## config.mk

```make
export PLATFORM = asap7
export DESIGN_NAME = legv8_instr_encoder
export DESIGN_NICKNAME = d
export VERILOG_FILES = /design/src/rtl/legv8_isa_pkg.sv /design/src/rtl/legv8_field_pack.sv /design/src/rtl/legv8_instr_encoder.sv
export SDC_FILE = /design/constraint.sdc
export NUM_CORES = 1
export LEC_CHECK = 0
export ABC_AREA = 0
export BUFFER_PORTS_ARGS = -buffer_cell BUFx4_ASAP7_75t_R
export CAP_MARGIN = 10
export CORE_AREA = 1 1 14.3 9.3
export CORNER = TC
export CTS_CLUSTER_SIZE = 12
export DETAILED_ROUTE_END_ITERATION = 8
export DIE_AREA = 0 0 15.3 10.3
export HOLD_SLACK_MARGIN = 8.0
export MAX_ROUTING_LAYER = M5
export PLACE_DENSITY_LB_ADDON = 0.2
export SLEW_MARGIN = 10
export SYNTH_ARGS = -nofsm -noshare
export SYNTH_HDL_FRONTEND = slang
export SYNTH_SLANG_ARGS = --single-unit
```

## constraint.sdc

```tcl
# times in ps, capacitances in fF
create_clock -name clk -period 441 [get_ports clk]
set_input_delay 22.05 -clock clk [delete_from_list [all_inputs] [get_ports clk]]
set_output_delay 22.05 -clock clk [all_outputs]
set_load 2 [all_outputs]
```

## src/rtl/legv8_isa_pkg.sv

```systemverilog
// Shared LEGv8 ISA definitions: op-select codes, opcode fields and immediate widths.
// The control decoder imports the same constants, so encode and decode cannot diverge.
package legv8_isa_pkg;

    typedef enum logic [3:0] {
        OpAdd  = 4'd0,
        OpSub  = 4'd1,
        OpAnd  = 4'd2,
        OpOrr  = 4'd3,
        OpAddi = 4'd4,
        OpSubi = 4'd5,
        OpAndi = 4'd6,
        OpOrri = 4'd7,
        OpLdur = 4'd8,
        OpStur = 4'd9,
        OpB    = 4'd10,
        OpCbz  = 4'd11
    } op_e;

    localparam logic [10:0] OpcAdd  = 11'b10001011000;
    localparam logic [10:0] OpcSub  = 11'b11001011000;
    localparam logic [10:0] OpcAnd  = 11'b10001010000;
    localparam logic [10:0] OpcOrr  = 11'b10101010000;
    localparam logic [9:0]  OpcAddi = 10'b1001000100;
    localparam logic [9:0]  OpcSubi = 10'b1101000100;
    localparam logic [9:0]  OpcAndi = 10'b1001001000;
    localparam logic [9:0]  OpcOrri = 10'b1011001000;
    localparam logic [10:0] OpcLdur = 11'b11111000010;
    localparam logic [10:0] OpcStur = 11'b11111000000;
    localparam logic [5:0]  OpcB    = 6'b000101;
    localparam logic [7:0]  OpcCbz  = 8'b10110100;

    localparam int unsigned ImmIWidth  = 12;
    localparam int unsigned ImmDWidth  = 9;
    localparam int unsigned ImmBWidth  = 26;
    localparam int unsigned ImmCbWidth = 19;

    // True when imm survives truncation to width bits and sign-extension back.
    function automatic logic fits_signed(logic [31:0] imm, int unsigned width);
        logic signed [31:0] hi;
        hi = $signed(imm) >>> (width - 1);
        return (hi == '0) || (hi == '1);
    endfunction

    function automatic logic fits_unsigned(logic [31:0] imm, int unsigned width);
        return (imm >> width) == '0;
    endfunction

endpackage

```

## src/rtl/legv8_field_pack.sv

```systemverilog
// Combinational packer: symbolic instruction fields to a 32-bit LEGv8 word,
// flagging illegal op selects and immediates that do not fit their field.
module legv8_field_pack
    import legv8_isa_pkg::*;
(
    input  logic [3:0]  i_op,
    input  logic [4:0]  i_rd,
    input  logic [4:0]  i_rn,
    input  logic [4:0]  i_rm,
    input  logic [31:0] i_imm,
    output logic [31:0] o_word,
    output logic        o_illegal,
    output logic        o_range_err
);

    logic w_fit_i, w_fit_d, w_fit_b, w_fit_cb;

    assign w_fit_i  = fits_unsigned(i_imm, ImmIWidth);
    assign w_fit_d  = fits_signed(i_imm, ImmDWidth);
    assign w_fit_b  = fits_signed(i_imm, ImmBWidth);
    assign w_fit_cb = fits_signed(i_imm, ImmCbWidth);

    // Out-of-range immediates are still packed, truncated to the field width.
    always_comb begin
        o_word      = '0;
        o_illegal   = 1'b0;
        o_range_err = 1'b0;
        case (i_op)
            OpAdd:  o_word = {OpcAdd, i_rm, 6'd0, i_rn, i_rd};
            OpSub:  o_word = {OpcSub, i_rm, 6'd0, i_rn, i_rd};
            OpAnd:  o_word = {OpcAnd, i_rm, 6'd0, i_rn, i_rd};
            OpOrr:  o_word = {OpcOrr, i_rm, 6'd0, i_rn, i_rd};
            OpAddi: begin o_word = {OpcAddi, i_imm[11:0], i_rn, i_rd}; o_range_err = !w_fit_i; end
            OpSubi: begin o_word = {OpcSubi, i_imm[11:0], i_rn, i_rd}; o_range_err = !w_fit_i; end
            OpAndi: begin o_word = {OpcAndi, i_imm[11:0], i_rn, i_rd}; o_range_err = !w_fit_i; end
            OpOrri: begin o_word = {OpcOrri, i_imm[11:0], i_rn, i_rd}; o_range_err = !w_fit_i; end
            OpLdur: begin
                o_word      = {OpcLdur, i_imm[8:0], 2'b00, i_rn, i_rd};
                o_range_err = !w_fit_d;
            end
            OpStur: begin
                o_word      = {OpcStur, i_imm[8:0], 2'b00, i_rn, i_rd};
                o_range_err = !w_fit_d;
            end
            OpB: begin
                o_word      = {OpcB, i_imm[25:0]};
                o_range_err = !w_fit_b;
            end
            OpCbz: begin
                o_word      = {OpcCbz, i_imm[18:0], i_rd};
                o_range_err = !w_fit_cb;
            end
            default: o_illegal = 1'b1;
        endcase
    end

endmodule

```

## src/rtl/legv8_instr_encoder.sv

```systemverilog
// Streaming instruction encoder: accepts symbolic instructions over valid/ready and
// writes packed LEGv8 words sequentially into instruction memory.
module legv8_instr_encoder
    import legv8_isa_pkg::*;
#(
    parameter int unsigned DEPTH  = 64,
    parameter int unsigned ADDR_W = 6
) (
    input  logic              clk,
    input  logic              reset,
    input  logic              clear,
    input  logic              in_valid,
    output logic              in_ready,
    input  logic [3:0]        in_op,
    input  logic [4:0]        in_rd,
    input  logic [4:0]        in_rn,
    input  logic [4:0]        in_rm,
    input  logic [31:0]       in_imm,
    output logic              wr_en,
    output logic [ADDR_W-1:0] wr_addr,
    output logic [31:0]       wr_data,
    output logic [ADDR_W:0]   count,
    output logic              full,
    output logic              err_illegal,
    output logic              err_range
);

    logic [ADDR_W:0]   r_count;
    logic              r_wr_en;
    logic [ADDR_W-1:0] r_wr_addr;
    logic [31:0]       r_wr_data;
    logic              r_err_illegal;
    logic              r_err_range;

    logic [31:0] w_word;
    logic        w_illegal;
    logic        w_range_err;
    logic        w_full;
    logic        w_accept;
    logic        w_write;

    legv8_field_pack u_field_pack (
        .i_op        (in_op),
        .i_rd        (in_rd),
        .i_rn        (in_rn),
        .i_rm        (in_rm),
        .i_imm       (in_imm),
        .o_word      (w_word),
        .o_illegal   (w_illegal),
        .o_range_err (w_range_err)
    );

    assign w_full   = (r_count == (ADDR_W + 1)'(DEPTH));
    assign in_ready = !w_full && !clear;
    assign w_accept = in_valid && in_ready;
    assign w_write  = w_accept && !w_illegal;

    // The counter saturates at DEPTH via in_ready; it never wraps.
    always_ff @(posedge clk or posedge reset) begin
        if (reset) begin
            r_count       <= '0;
            r_wr_en       <= 1'b0;
            r_wr_addr     <= '0;
            r_wr_data     <= '0;
            r_err_illegal <= 1'b0;
            r_err_range   <= 1'b0;
        end else if (clear) begin
            r_count       <= '0;
            r_wr_en       <= 1'b0;
            r_err_illegal <= 1'b0;
            r_err_range   <= 1'b0;
        end else begin
            r_wr_en       <= w_write;
            r_err_illegal <= w_accept && w_illegal;
            r_err_range   <= w_write && w_range_err;
            if (w_write) begin
                r_wr_addr <= r_count[ADDR_W-1:0];
                r_wr_data <= w_word;
                r_count   <= r_count + 1'b1;
            end
        end
    end

    assign wr_en       = r_wr_en;
    assign wr_addr     = r_wr_addr;
    assign wr_data     = r_wr_data;
    assign count       = r_count;
    assign full        = w_full;
    assign err_illegal = r_err_illegal;
    assign err_range   = r_err_range;

endmodule

```

After elaboration in Yosys (flattened, before gate mapping). Cells that the tools add are included.

Add/sub/neg operators: 1. Equal/unequal tests: 15. Muxes and demuxes: 8. Bitwise gates (word level): 1. Reductions and logical operators: 24.

Operator list (number): 32-bit one-hot mux with 12 select lines (1); 32-bit logical NOT (4); 32-bit equality test, second input constant (3); 4-bit by 3-bit equality test with 1-bit output, second input constant (4); 4-bit equality test, second input constant (4); 7-bit two-way mux (2); 12-bit OR reduction (1); 4-bit by 2-bit equality test with 1-bit output, second input constant (2); 7-bit by 1-bit adder with 7-bit output, second input constant (1); 7-bit equality test, second input constant (1); 1-bit logical NOT (6); 1-bit logical AND (5); 4-bit by 1-bit equality test with 1-bit output, second input constant (1); 4-bit logical NOT (1); 1-bit two-way mux (4); 1-bit one-hot mux with 4 select lines (1); 4-bit OR reduction (1); 1-bit logical OR (3); 2-bit AND reduction (1); 2-bit nonzero test (1); 2-bit OR reduction (1); 1-bit inverter (1).

Bits in registers: 48. Bits of input ports: 55. Output and inout bits: 50. Word-level logic and storage cells: 55.

Depth between registers and ports, before layout. Gate-level depths: netlist (run 1).

Word-level depth: 7. Depth in mapped cells: 8. Gate-level depth less buffers: 6.

Cells and area by module. From an unflattened synthesis (run 1), not the netlist that was laid out.

Cell total of the unflattened synthesis: 334. Area, all modules: 43.623 um^2.

By module, submodules not included: legv8_instr_encoder (times used 1, cells each 219, area an instance 31.741 um^2, sequential area each 18.196 um^2); legv8_field_pack (times used 1, cells each 115, area an instance 11.883 um^2, sequential area each 0.000 um^2).

Worst setup path after synthesis (run 1). Ideal clock, no wire load.

Path type: reg2reg. Start point: register r_count[2], in the netlist count[2]. End point: register r_wr_data[25], in the netlist wr_data[25]. Setup time: 24.1 ps. Arrival: 260.4 ps. Data required time: 416.9 ps. Path slack: 156.5 ps. Cell stages (with the launch flop): 8. Buffers on the path: 1. Period minus slack after synthesis: 284.5 ps. Path through: DFFASRHQNx1 NAND3x1 OR5x1 NAND2x2 INVx3 BUFx12f OA211x2 AOI21x1.

Longest elaborated chain between the ends: 6.

Ends and longest elaborated chain: start: declaration (line legv8_instr_encoder.sv:28) `logic [ADDR_W:0] r_count;`; start signal: assignment (line legv8_instr_encoder.sv:79) `r_count <= r_count + 1'b1;`; 7-bit equality test (line legv8_instr_encoder.sv:53) `assign w_full = (r_count == (ADDR_W + 1)'(DEPTH));`; 1-bit logical NOT (line legv8_instr_encoder.sv:54) `assign in_ready = !w_full && !clear;`; 1-bit logical AND (line legv8_instr_encoder.sv:54); 1-bit logical AND (line legv8_instr_encoder.sv:55) `assign w_accept = in_valid && in_ready;`; 1-bit logical AND (line legv8_instr_encoder.sv:56) `assign w_write = w_accept && !w_illegal;`; 2-bit AND reduction (no source line); end signal: assignment (line legv8_instr_encoder.sv:78) `r_wr_data <= w_word;`; end: declaration (line legv8_instr_encoder.sv:31) `logic [31:0] r_wr_data;`.

Every way passes these cells. A chain may end at the register's enable or synchronous reset.

Worst setup path after layout (run 1). Same ends and word-level chain as after synthesis.

==> results of run 1 <==
==> cell usage in the layout, fill, tap and decap left out, types with 3 or more instances in the layout <==
master / n
NAND2x1: 10
DFFASRHQNx1: 48
AO21x1: 16
AO221x1: 12
INVx2: 3
AND4x1: 10
INVx1: 55
AND2x2: 17
OA21x2: 30
AND3x1: 14
OR3x1: 17
BUFx4: 109
AO22x1: 11
BUFx2: 26
TIEHIx1: 48
OA211x2: 4
OR4x1: 5
AO32x1: 7
AO222x2: 7
==> through the flow <==
stage / utilization, % / hold WS, ps / power, mW / worst slack [ps] / cell area [um2]
after detailed placement: 51.07 / 44.95 / 0.2553 / 88.09 / 54.73
after global placement: 51.07 / 44.60 / 0.2546 / 92.79 / 54.73
after global routing: 53.42 / 8.334 / 0.3374 / 52.55 / 57.24
final: 53.42 / 10.89 / 0.3257 / 66.61 / 57.24
after floorplan: - / 18.66 / 0.2015 / 156.5 / 43.83
after CTS: 53.28 / 8.608 / 0.3274 / 74.62 / 57.10
==> power by group through the flow <==
stage               combinational, mW  sequential, mW  clock (mW)
finish                          0.128           0.129      0.0691
global route                    0.134           0.129      0.0742
CTS                             0.128           0.129      0.0704
detailed placement              0.123           0.132           0
global placement                0.123           0.132           0
floorplan                      0.0702           0.131           0
==> path summary, 6_finish.rpt <==
| check | startpoint | end | slack (ps) |
|---|---|---|---|
| max | count[2] | wr_data[25] | 67 |
| min | in_valid | wr_data[26] | 11 |
| max reg2reg | count[2] | wr_data[25] | 67 |
| min reg2reg | wr_data[25] | wr_data[25] | 61 |
| max in group asynchronous | reset | wr_data[22] | 378 |
| min in group asynchronous | reset | wr_en | 12 |
==> critical path, stage by stage (launching register included) <==
cell and delay [ps]:
DFFASRHQNx1 81, NAND3x1 15, OR5x1 84, NAND2x2 33, INVx3 41, OA211x2 60, BUFx2 21, AOI21x1 12
==> area by class of cell <==
type,instances,area (um2)
clock buffers,7,0.6561
tie cells,48,2.100
repair buffers,129,12.45
multi-input cells,178,19.33
fillers,612,49.92
clock inverters,1,0.1021
flip-flops and latches,48,18.20
inverters,59,2.654
well taps,60,1.750
==> state kept, by name (all words and copies together) (netlist names) <==
register,flops
err_illegal,1
err_range,1
wr_addr,6
wr_en,1
count,7
wr_data,32
==> routing by layer <==
metal  vias up  routed length [um]
M7           -                   0
M6           0                   0
M5           0                  71
M4          70                 154
M3         329                 469
M2        1974                 458
M1        1355                   -
==> logic make-up (layout without fill, tap and decap cells) <==
kind of cell,Yosys count,count (layout),synth area share [%]
and+or+nand+nor,83,83,18.71
DFF,48,48,43.56
other,1,48,0.1047
xor gates and xnor gates,2,2,0.7679
AOI/OAI and AO/OA,93,93,26.81
buffers and inverters,77,196,10.05
==> impl_results.md, run 1 <==
- Leakage: 43.16 nW
- Vias in the first global route: 3387
- Crit Path Class: register to register
- Post-synth cell types: 33
- Synthesized area: 41.77 um2
- Core Box Area: 107.2 um2
- DRT antenna net count: 0
- # Post-CTS Setup Buffers: 0
- Root buffer cell: BUFx4
- DRT iter0 DRCs: 125
- Final Hold Fails: 0
- Share of cells above drive strength 1: 44.04%
- DIE AREA: 157.6 um2
- Remaining DRCs: 0
- Fmax: 2671 MHz
- Pwr Density: 5691 nW/um2
- First-pass GRT wire length: 1.749 mm
- IO Count: 105
- Drt total wl: 1.153 mm
- Comb pwr share: 39.3%
- Commonest cells in the netlist: INVx1 (56), DFFASRHQNx1 (48), OA21x2 (30)
- WP data required: 483 ps
- N_diodes: 0
- Die Y: 10.30 um
- Switching Share: 32.54%
- M3 track utilization from global routing: 14.45%
- WL/cell: 2.175 um
- Slew @ Worst Pin: 224.8 ps
- Largest cells by area after synthesis: DFFASRHQNx1 (44%), OA21x2 (7.3%), INVx1 (5.9%)
- Pin count of the biggest net entering global routing: 49
- CTS max path bufs: 2
- Drt first pass iters: 4
- Synth warnings: 1
- Die width: 15.30 um
- Gr busiest metal: M2
- Clock Latency Late Sink: 58 ps
- Final Cycle Share: 84.89%
- Clock skew: 3.253 ps
- Final Max Slew Viols: 0
- RePlAce Congestion: 0.6279
- Area leader, netlist: DFFASRHQNx1
- Register share of total power: 39.5%
- Setup tns final: 0 ps
- Startpoint Class: register
- Worst Hold Class: input pin to register
- Area added between synthesis and finish: 37.03%
- Cts-stage hold buffer count: 22
- Async set or reset register ratio after synthesis: 100.0%
- Worst Path Arrival: 416 ps
- Final cell count without fillers: 530
- Via count: 3728
- Final Setup Violations: 0
- Drt via density: 7.034
- RSZ-0062 raised after global routing: false
- Crit end category: register
- Post-synthesis sequential area ratio: 43.56%
- Max Cap Viol: 0
- #FFs+latches synth: 48
- Clock Power Share: 21.2%
- Clock sink count: 48
- CTS tree: done
- Std cell rows: 30
- Nets: 524
- Mean Syn Cell Area: 0.1374 um2
- GRT Residual Overflow: 0
- Cts bufs inserted: 5
- Outcome: complete, no violations
- VDD IR max: 1.755 mV
- Crit-path max FO: 36
- GRT M4 Usage: 3.203%
- Clock transition at path regs: 27 ps
- GR Util All Layers: 11.45%
- WHS Path Cells: 3
- Prevailing post-synth register cell: DFFASRHQNx1
- P_int: 0.2197 mW
- PortBufs: 104
- P_sw: 0.1060 mW
- Initial Util: 38.98%
- Most common cell in the netlist: INVx1
- Inst Count DP: 498
- Post-Synthesis Cells: 304
- Htree depth: 2
- Max_slew headroom: 29.74%
- FF-to-FF path depth: 7
- PostCTS Resize Cnt: 0
- Post-DP HPWL: 891.1 um
- Final min period: 374.4 ps
- Area share of the leading cell type in the synthesized netlist: 43.56%
- M2 global-route usage: 22.58%
Power figures use the tool's default switching activity.
==> run 2: changes to the inputs <==
==> constraint.sdc (replaced) <==
# times in ps, capacitances in fF
create_clock -name clk -period 320 [get_ports clk]
set_input_delay 16 -clock clk [delete_from_list [all_inputs] [get_ports clk]]
set_output_delay 16 -clock clk [all_outputs]
set_load 2 [all_outputs]
==> impl_results.md, run 2 (synthesized netlist as in run 1, its figures left out) <==
- Outcome: complete, no violations
- RR Endpoint: wr_data[23]
- Post-DP HPWL: 899.5 um (+0.94%)
- Clock transition at path regs: 29 ps (+2 ps)
- N_diodes: 0 (unchanged)
- First-pass GRT wire length: 1.745 mm (-0.23%)
- RePlAce Congestion: 0.6092 (-3.0%)
- CTS tree: done
- Design area: 58.66 um2 (+2.5%)
- Final Setup Violations: 0 (unchanged)
- Final worst slack: 12.23 ps (-54.38 ps)
- Cts bufs inserted: 5 (unchanged)
- Post-place setup slack: 37.36 ps (-50.73 ps)
- Die Y: 10.30 um (unchanged)
- Cts-stage hold buffer count: 26 (+18%)
- Crit-path max FO: 32 (-11%)
- Setup tns final: 0 ps (unchanged)
- DIE AREA: 157.6 um2 (unchanged)
- RR Startpoint: count[3]
- Clock Latency Late Sink: 59 ps (+2 ps)
- Drt total wl: 1.150 mm (-0.26%)
- Final Cycle Share: 96.18% (+11 points)
- Std cell rows: 30 (unchanged)
- FF-to-FF path depth: 7 (unchanged)
- Worst Hold Class: input pin to asynchronous set/reset pin
- Final min period: 307.8 ps (-66.62 ps)
- Fillers: 609 (-0.49%)
- Commonest non-fill, non-tap cell in the layout: BUFx4
- WL/cell: 2.118 um (-2.6%)
- DRT antenna net count: 0 (unchanged)
- Initial Util: 38.98% (unchanged)
- Area of the multi-input gates: 19.33 um2 (unchanged)
- Leakage: 45.81 nW (+6.1%)
- Slew @ Worst Pin: 217.6 ps (-7.283 ps)
- WP data required: 362 ps (-121 ps)
- IO Count: 105 (unchanged)
- Register area: 18.20 um2 (unchanged)
- Most frequent cells in the layout: BUFx4 (109), INVx1 (55), DFFASRHQNx1 (48), TIEHIx1 (48), OA21x2 (30)
- PostCTS Resize Cnt: 0 (unchanged)
- Clock sink count: 48 (unchanged)
- Reg2Reg Setup Slack: 12 ps (-54 ps)
- CTS max path bufs: 2 (unchanged)
- Crit end category: register
- Root buffer cell: BUFx4
- Pwr Density: 8031 nW/um2 (+41%)
- Remaining DRCs: 0 (unchanged)
- GRT Residual Overflow: 0 (unchanged)
- DP Area: 55.75 um2 (+1.9%)
- Crit Path Class: register to register
- Fmax: 3249 MHz (+22%)
- # Post-CTS Setup Buffers: 0 (unchanged)
- Final Max Slew Viols: 0 (unchanged)
- Area added between synthesis and finish: 40.42%
- Startpoint Class: register
- CP startpoint: count[3]
- Worst Path Arrival: 350 ps (-66 ps)
- Core Box Area: 107.2 um2 (unchanged)
- Nets: 537 (+2.5%)
- Final Hold Fails: 0 (unchanged)
- Largest register FFs: 32 (unchanged)
- PortBufs: 104 (unchanged)
- RSZ-0062 raised after global routing: false
- Clock skew: 4.308 ps (+1.054 ps)
- VDD IR max: 2.350 mV (+34%)
- Via count: 3760 (+0.86%)
- Htree depth: 2 (unchanged)
- GR Util All Layers: 11.51% (+0.069 points)
- Max_slew headroom: 32.01% (+2.3 points)
- Share of cells above drive strength 1: 45.55% (+1.5 points)
- Drt first pass iters: 4 (unchanged)
- Vias in the first global route: 3436 (+1.4%)
- Drt via density: 6.924 (-1.6%)
- Max Cap Viol: 0 (unchanged)
- Pin count of the biggest net entering global routing: 49 (unchanged)
- DRT iter0 DRCs: 138 (+10%)
- Die width: 15.30 um (unchanged)
## run 2: area by class of cell
type,count,share of cell area [%]
Multi-Input combinational cell,178,32.96
Timing Repair Buffer,142,23.22
Tap cell,60,2.983
Inverter,59,4.524
Clock inverter,1,0.1989
Tie cell,48,3.579
Clock buffer,7,1.516
Sequential cell,48,31.02
## run 2: metal layers
metal	wire, um	share of wire, %	GRT usage [%]
M2	467	41	22.59
M3	477	41	14.49
M4	138	12	3.177
M5	67	5.8	3.808
M6	0	0	-
M7	0	0	-
## run 2: per-stage QoR
step                      hold WS [ps]  total power [mW]  instances  util, %
after floorplan                  12.61            0.2777        351        -
after global placement           39.60            0.3529        509    52.03
after detailed placement         39.34            0.3537        509    52.03
after CTS                        8.997            0.4733        543    54.73
after global routing             9.187            0.4865        543    54.73
final                            9.188            0.4710        543    54.73
## run 2: how the worst max path moves through the flow
stage	endpoint	slack, ps
global placement	count[6]	41
global route	wr_data[23]	2
detailed placement	wr_data[23]	37
finish	wr_data[23]	12
CTS	in_ready	14
floorplan	wr_data[25]	35
## run 2: power by group
group | leakage, nW | internal, mW | switching [mW]
registers | 8.16 | 0.169 | 0.00740
logic | 36.4 | 0.0985 | 0.0806
clock network | 1.30 | 0.0542 | 0.0609
## run 2: worst max-delay path, stage by stage, from the launching register on
cell and delay (ps):
DFFASRHQNx1 71, INVx1 20, OR5x1 52, NAND2x2 22, BUFx3 49, AO221x1 35, BUFx2 18, OA21x2 21
==> run 3: changes to the inputs <==
--- a/config.mk
+++ b/config.mk
@@ -8,11 +8,13 @@
 export ABC_AREA = 0
 export BUFFER_PORTS_ARGS = -buffer_cell BUFx4_ASAP7_75t_R
 export CAP_MARGIN = 10
-export CORE_AREA = 1 1 14.3 9.3
+export CELL_PAD_IN_SITES_DETAIL_PLACEMENT = 0
+export CELL_PAD_IN_SITES_GLOBAL_PLACEMENT = 1
+export CORE_AREA = 1 1 15.1 9.7
 export CORNER = TC
 export CTS_CLUSTER_SIZE = 12
 export DETAILED_ROUTE_END_ITERATION = 8
-export DIE_AREA = 0 0 15.3 10.3
+export DIE_AREA = 0 0 16.1 10.7
 export HOLD_SLACK_MARGIN = 8.0
 export MAX_ROUTING_LAYER = M5
 export PLACE_DENSITY_LB_ADDON = 0.2
==> impl_results.md, run 3 (synthesized netlist as in run 1, its figures left out) <==
- M3 wire length: 490 um (+2.7%)
- Drt total wl: 1.217 mm (+5.8%)
- RePlAce Congestion: 0.6053 (-0.64%)
- Commonest non-fill, non-tap cell in the layout: BUFx4
- Post-DP HPWL: 927.9 um (+3.2%)
- Most frequent cells in the layout: BUFx4 (109), INVx1 (55), DFFASRHQNx1 (48), TIEHIx1 (48), OA21x2 (30)
- Setup tns final: 0 ps (unchanged)
- M2 Wirelength: 514 um (+10%)
- Clock Latency Late Sink: 59 ps (about the same)
- Core Box Area: 117.5 um2 (+9.7%)
- DIE AREA: 172.3 um2 (+9.3%)
- Worst Hold Class: input pin to asynchronous set/reset pin
- Nets: 538 (+0.19%)
- FF-to-FF path depth: 7 (unchanged)
- Reg2Reg Setup Slack: 19 ps (+7 ps)
- WP data required: 304 ps (-58 ps)
- Final Cycle Share: 94.82% (-1.4 points)
- Fillers: 673 (+11%)
- # Post-CTS Setup Buffers: 0 (unchanged)
- Pwr Density: 7860 nW/um2 (-2.1%)
- Pin count of the biggest net entering global routing: 49 (unchanged)
- Clock skew: 3.779 ps (-0.5286 ps)
- Outcome: complete, no violations
- Cts bufs inserted: 5 (unchanged)
- Startpoint Class: register
- RSZ-0062 raised after global routing: false
- DRT antenna net count: 0 (unchanged)
- Via count: 3814 (+1.4%)
- Fmax: 3296 MHz (+1.4%)
- CTS max path bufs: 2 (unchanged)
- Drt first pass iters: 4 (unchanged)
- Final min period: 303.4 ps (-4.349 ps)
- Drt via density: 6.985 (+0.88%)
- Vias in the first global route: 3674 (+6.9%)
- Max_slew headroom: 29.85% (-2.2 points)
- Area added between synthesis and finish: 40.45% (about the same)
- Worst Path Arrival: 287 ps (-63 ps)
- Area of the multi-input gates: 19.33 um2 (unchanged)
- Inst Count DP: 511 (+0.39%)
- N_diodes: 0 (unchanged)
- M4 routed WL: 127 um (-8.0%)
- WL/cell: 2.229 um (+5.2%)
- Crit end category: output port
- Max Cap Viol: 0 (unchanged)
- DRT iter0 DRCs: 109 (-21%)
- Final core utilization: 49.93% (-4.8 points)
- Initial Util: 35.55% (-3.4 points)
- Std cell rows: 31 (+3.3%)
- Remaining DRCs: 0 (unchanged)
- Crit Path Class: register to output port
- GRT Residual Overflow: 0 (unchanged)
- Crit-path max FO: 11 (-66%)
- Clock transition at path regs: 30 ps (about the same)
- Root buffer cell: BUFx4
- Power Total: 0.4611 mW (-2.1%)
- Final Max Slew Viols: 0 (unchanged)
- Die width: 16.10 um (+5.2%)
- PortBufs: 104 (unchanged)
- CTS tree: done
- Htree depth: 2 (unchanged)
- Leakage: 45.72 nW (-0.19%)
- Final cell count without fillers: 546 (+0.55%)
- IO Count: 105 (unchanged)
- Slew @ Worst Pin: 224.5 ps (+6.913 ps)
- Final Hold Fails: 0 (unchanged)
- Register area: 18.20 um2 (unchanged)
- Final Setup Violations: 0 (unchanged)
- Share of cells above drive strength 1: 45.66% (+0.11 points)
- VDD IR max: 2.366 mV (+0.71%)
- First-pass GRT wire length: 1.861 mm (+6.6%)
- Clock sink count: 48 (unchanged)
- GR Util All Layers: 11.19% (-0.33 points)
- Die Y: 10.70 um (+3.9%)
- Largest register FFs: 32 (unchanged)
[run 3: per-layer routing]
metal,share of wire [%],global-route usage [%]
M2,42,21.91
M3,40,14.27
M4,10,2.582
M5,7.0,3.646
M6,0,-
M7,0,-
[run 3: final timing paths]
| check | startpoint | endpoint |
|---|---|---|
| setup / recovery | count[1] | in_ready |
| hold / removal | reset | wr_data[5] |
| setup reg to reg | count[1] | wr_data[23] |
| hold reg to reg | wr_data[25] | wr_data[25] |
| max in group asynchronous | reset | wr_data[25] |
| min in group clk | in_op[1] | wr_data[29] |
[run 3: per-stage QoR]
stage               hold WS, ps  instance area (um2)  setup WS, ps
floorplan                 12.61                43.83         35.46
global placement          38.27                55.81         38.07
detailed placement        38.42                55.81         34.98
CTS                       8.496                58.64         14.76
global route              9.724                58.67         4.246
finish                    6.618                58.67         16.58
[run 3: power by group]
group	internal (mW)	total [mW]	switching, mW
sequential	0.169	0.177	0.00740
clock	0.0423	0.105	0.0627
combinational	0.0987	0.179	0.0807
total	0.310	0.461	0.151
[run 3: critical path: stages, from the launching register on]
cell and delay, ps:
DFFASRHQNx1 68, NAND3x1 13, OR5x1 58, BUFx3 33
AND2x2 27, BUFx4 28
[run 3: layout make-up]
| class | instances | share of cell area [%] |
|---|---|---|
| sequential | 48 | 31.01 |
| inverter | 59 | 4.523 |
| clock inverter | 2 | 0.2982 |
| clock buffer | 6 | 1.168 |
| tap | 62 | 3.082 |
| timing repair buffer | 143 | 23.38 |
| multi-input combinational | 178 | 32.95 |
| tie | 48 | 3.579 |
[run 3: repair_timing]
action / CTS / global route
setup endpoints to repair: 0 / 1
hold endpoints to repair: 18 / 0
hold buffers: 27 / 0
gates resized for setup: 0 / 1
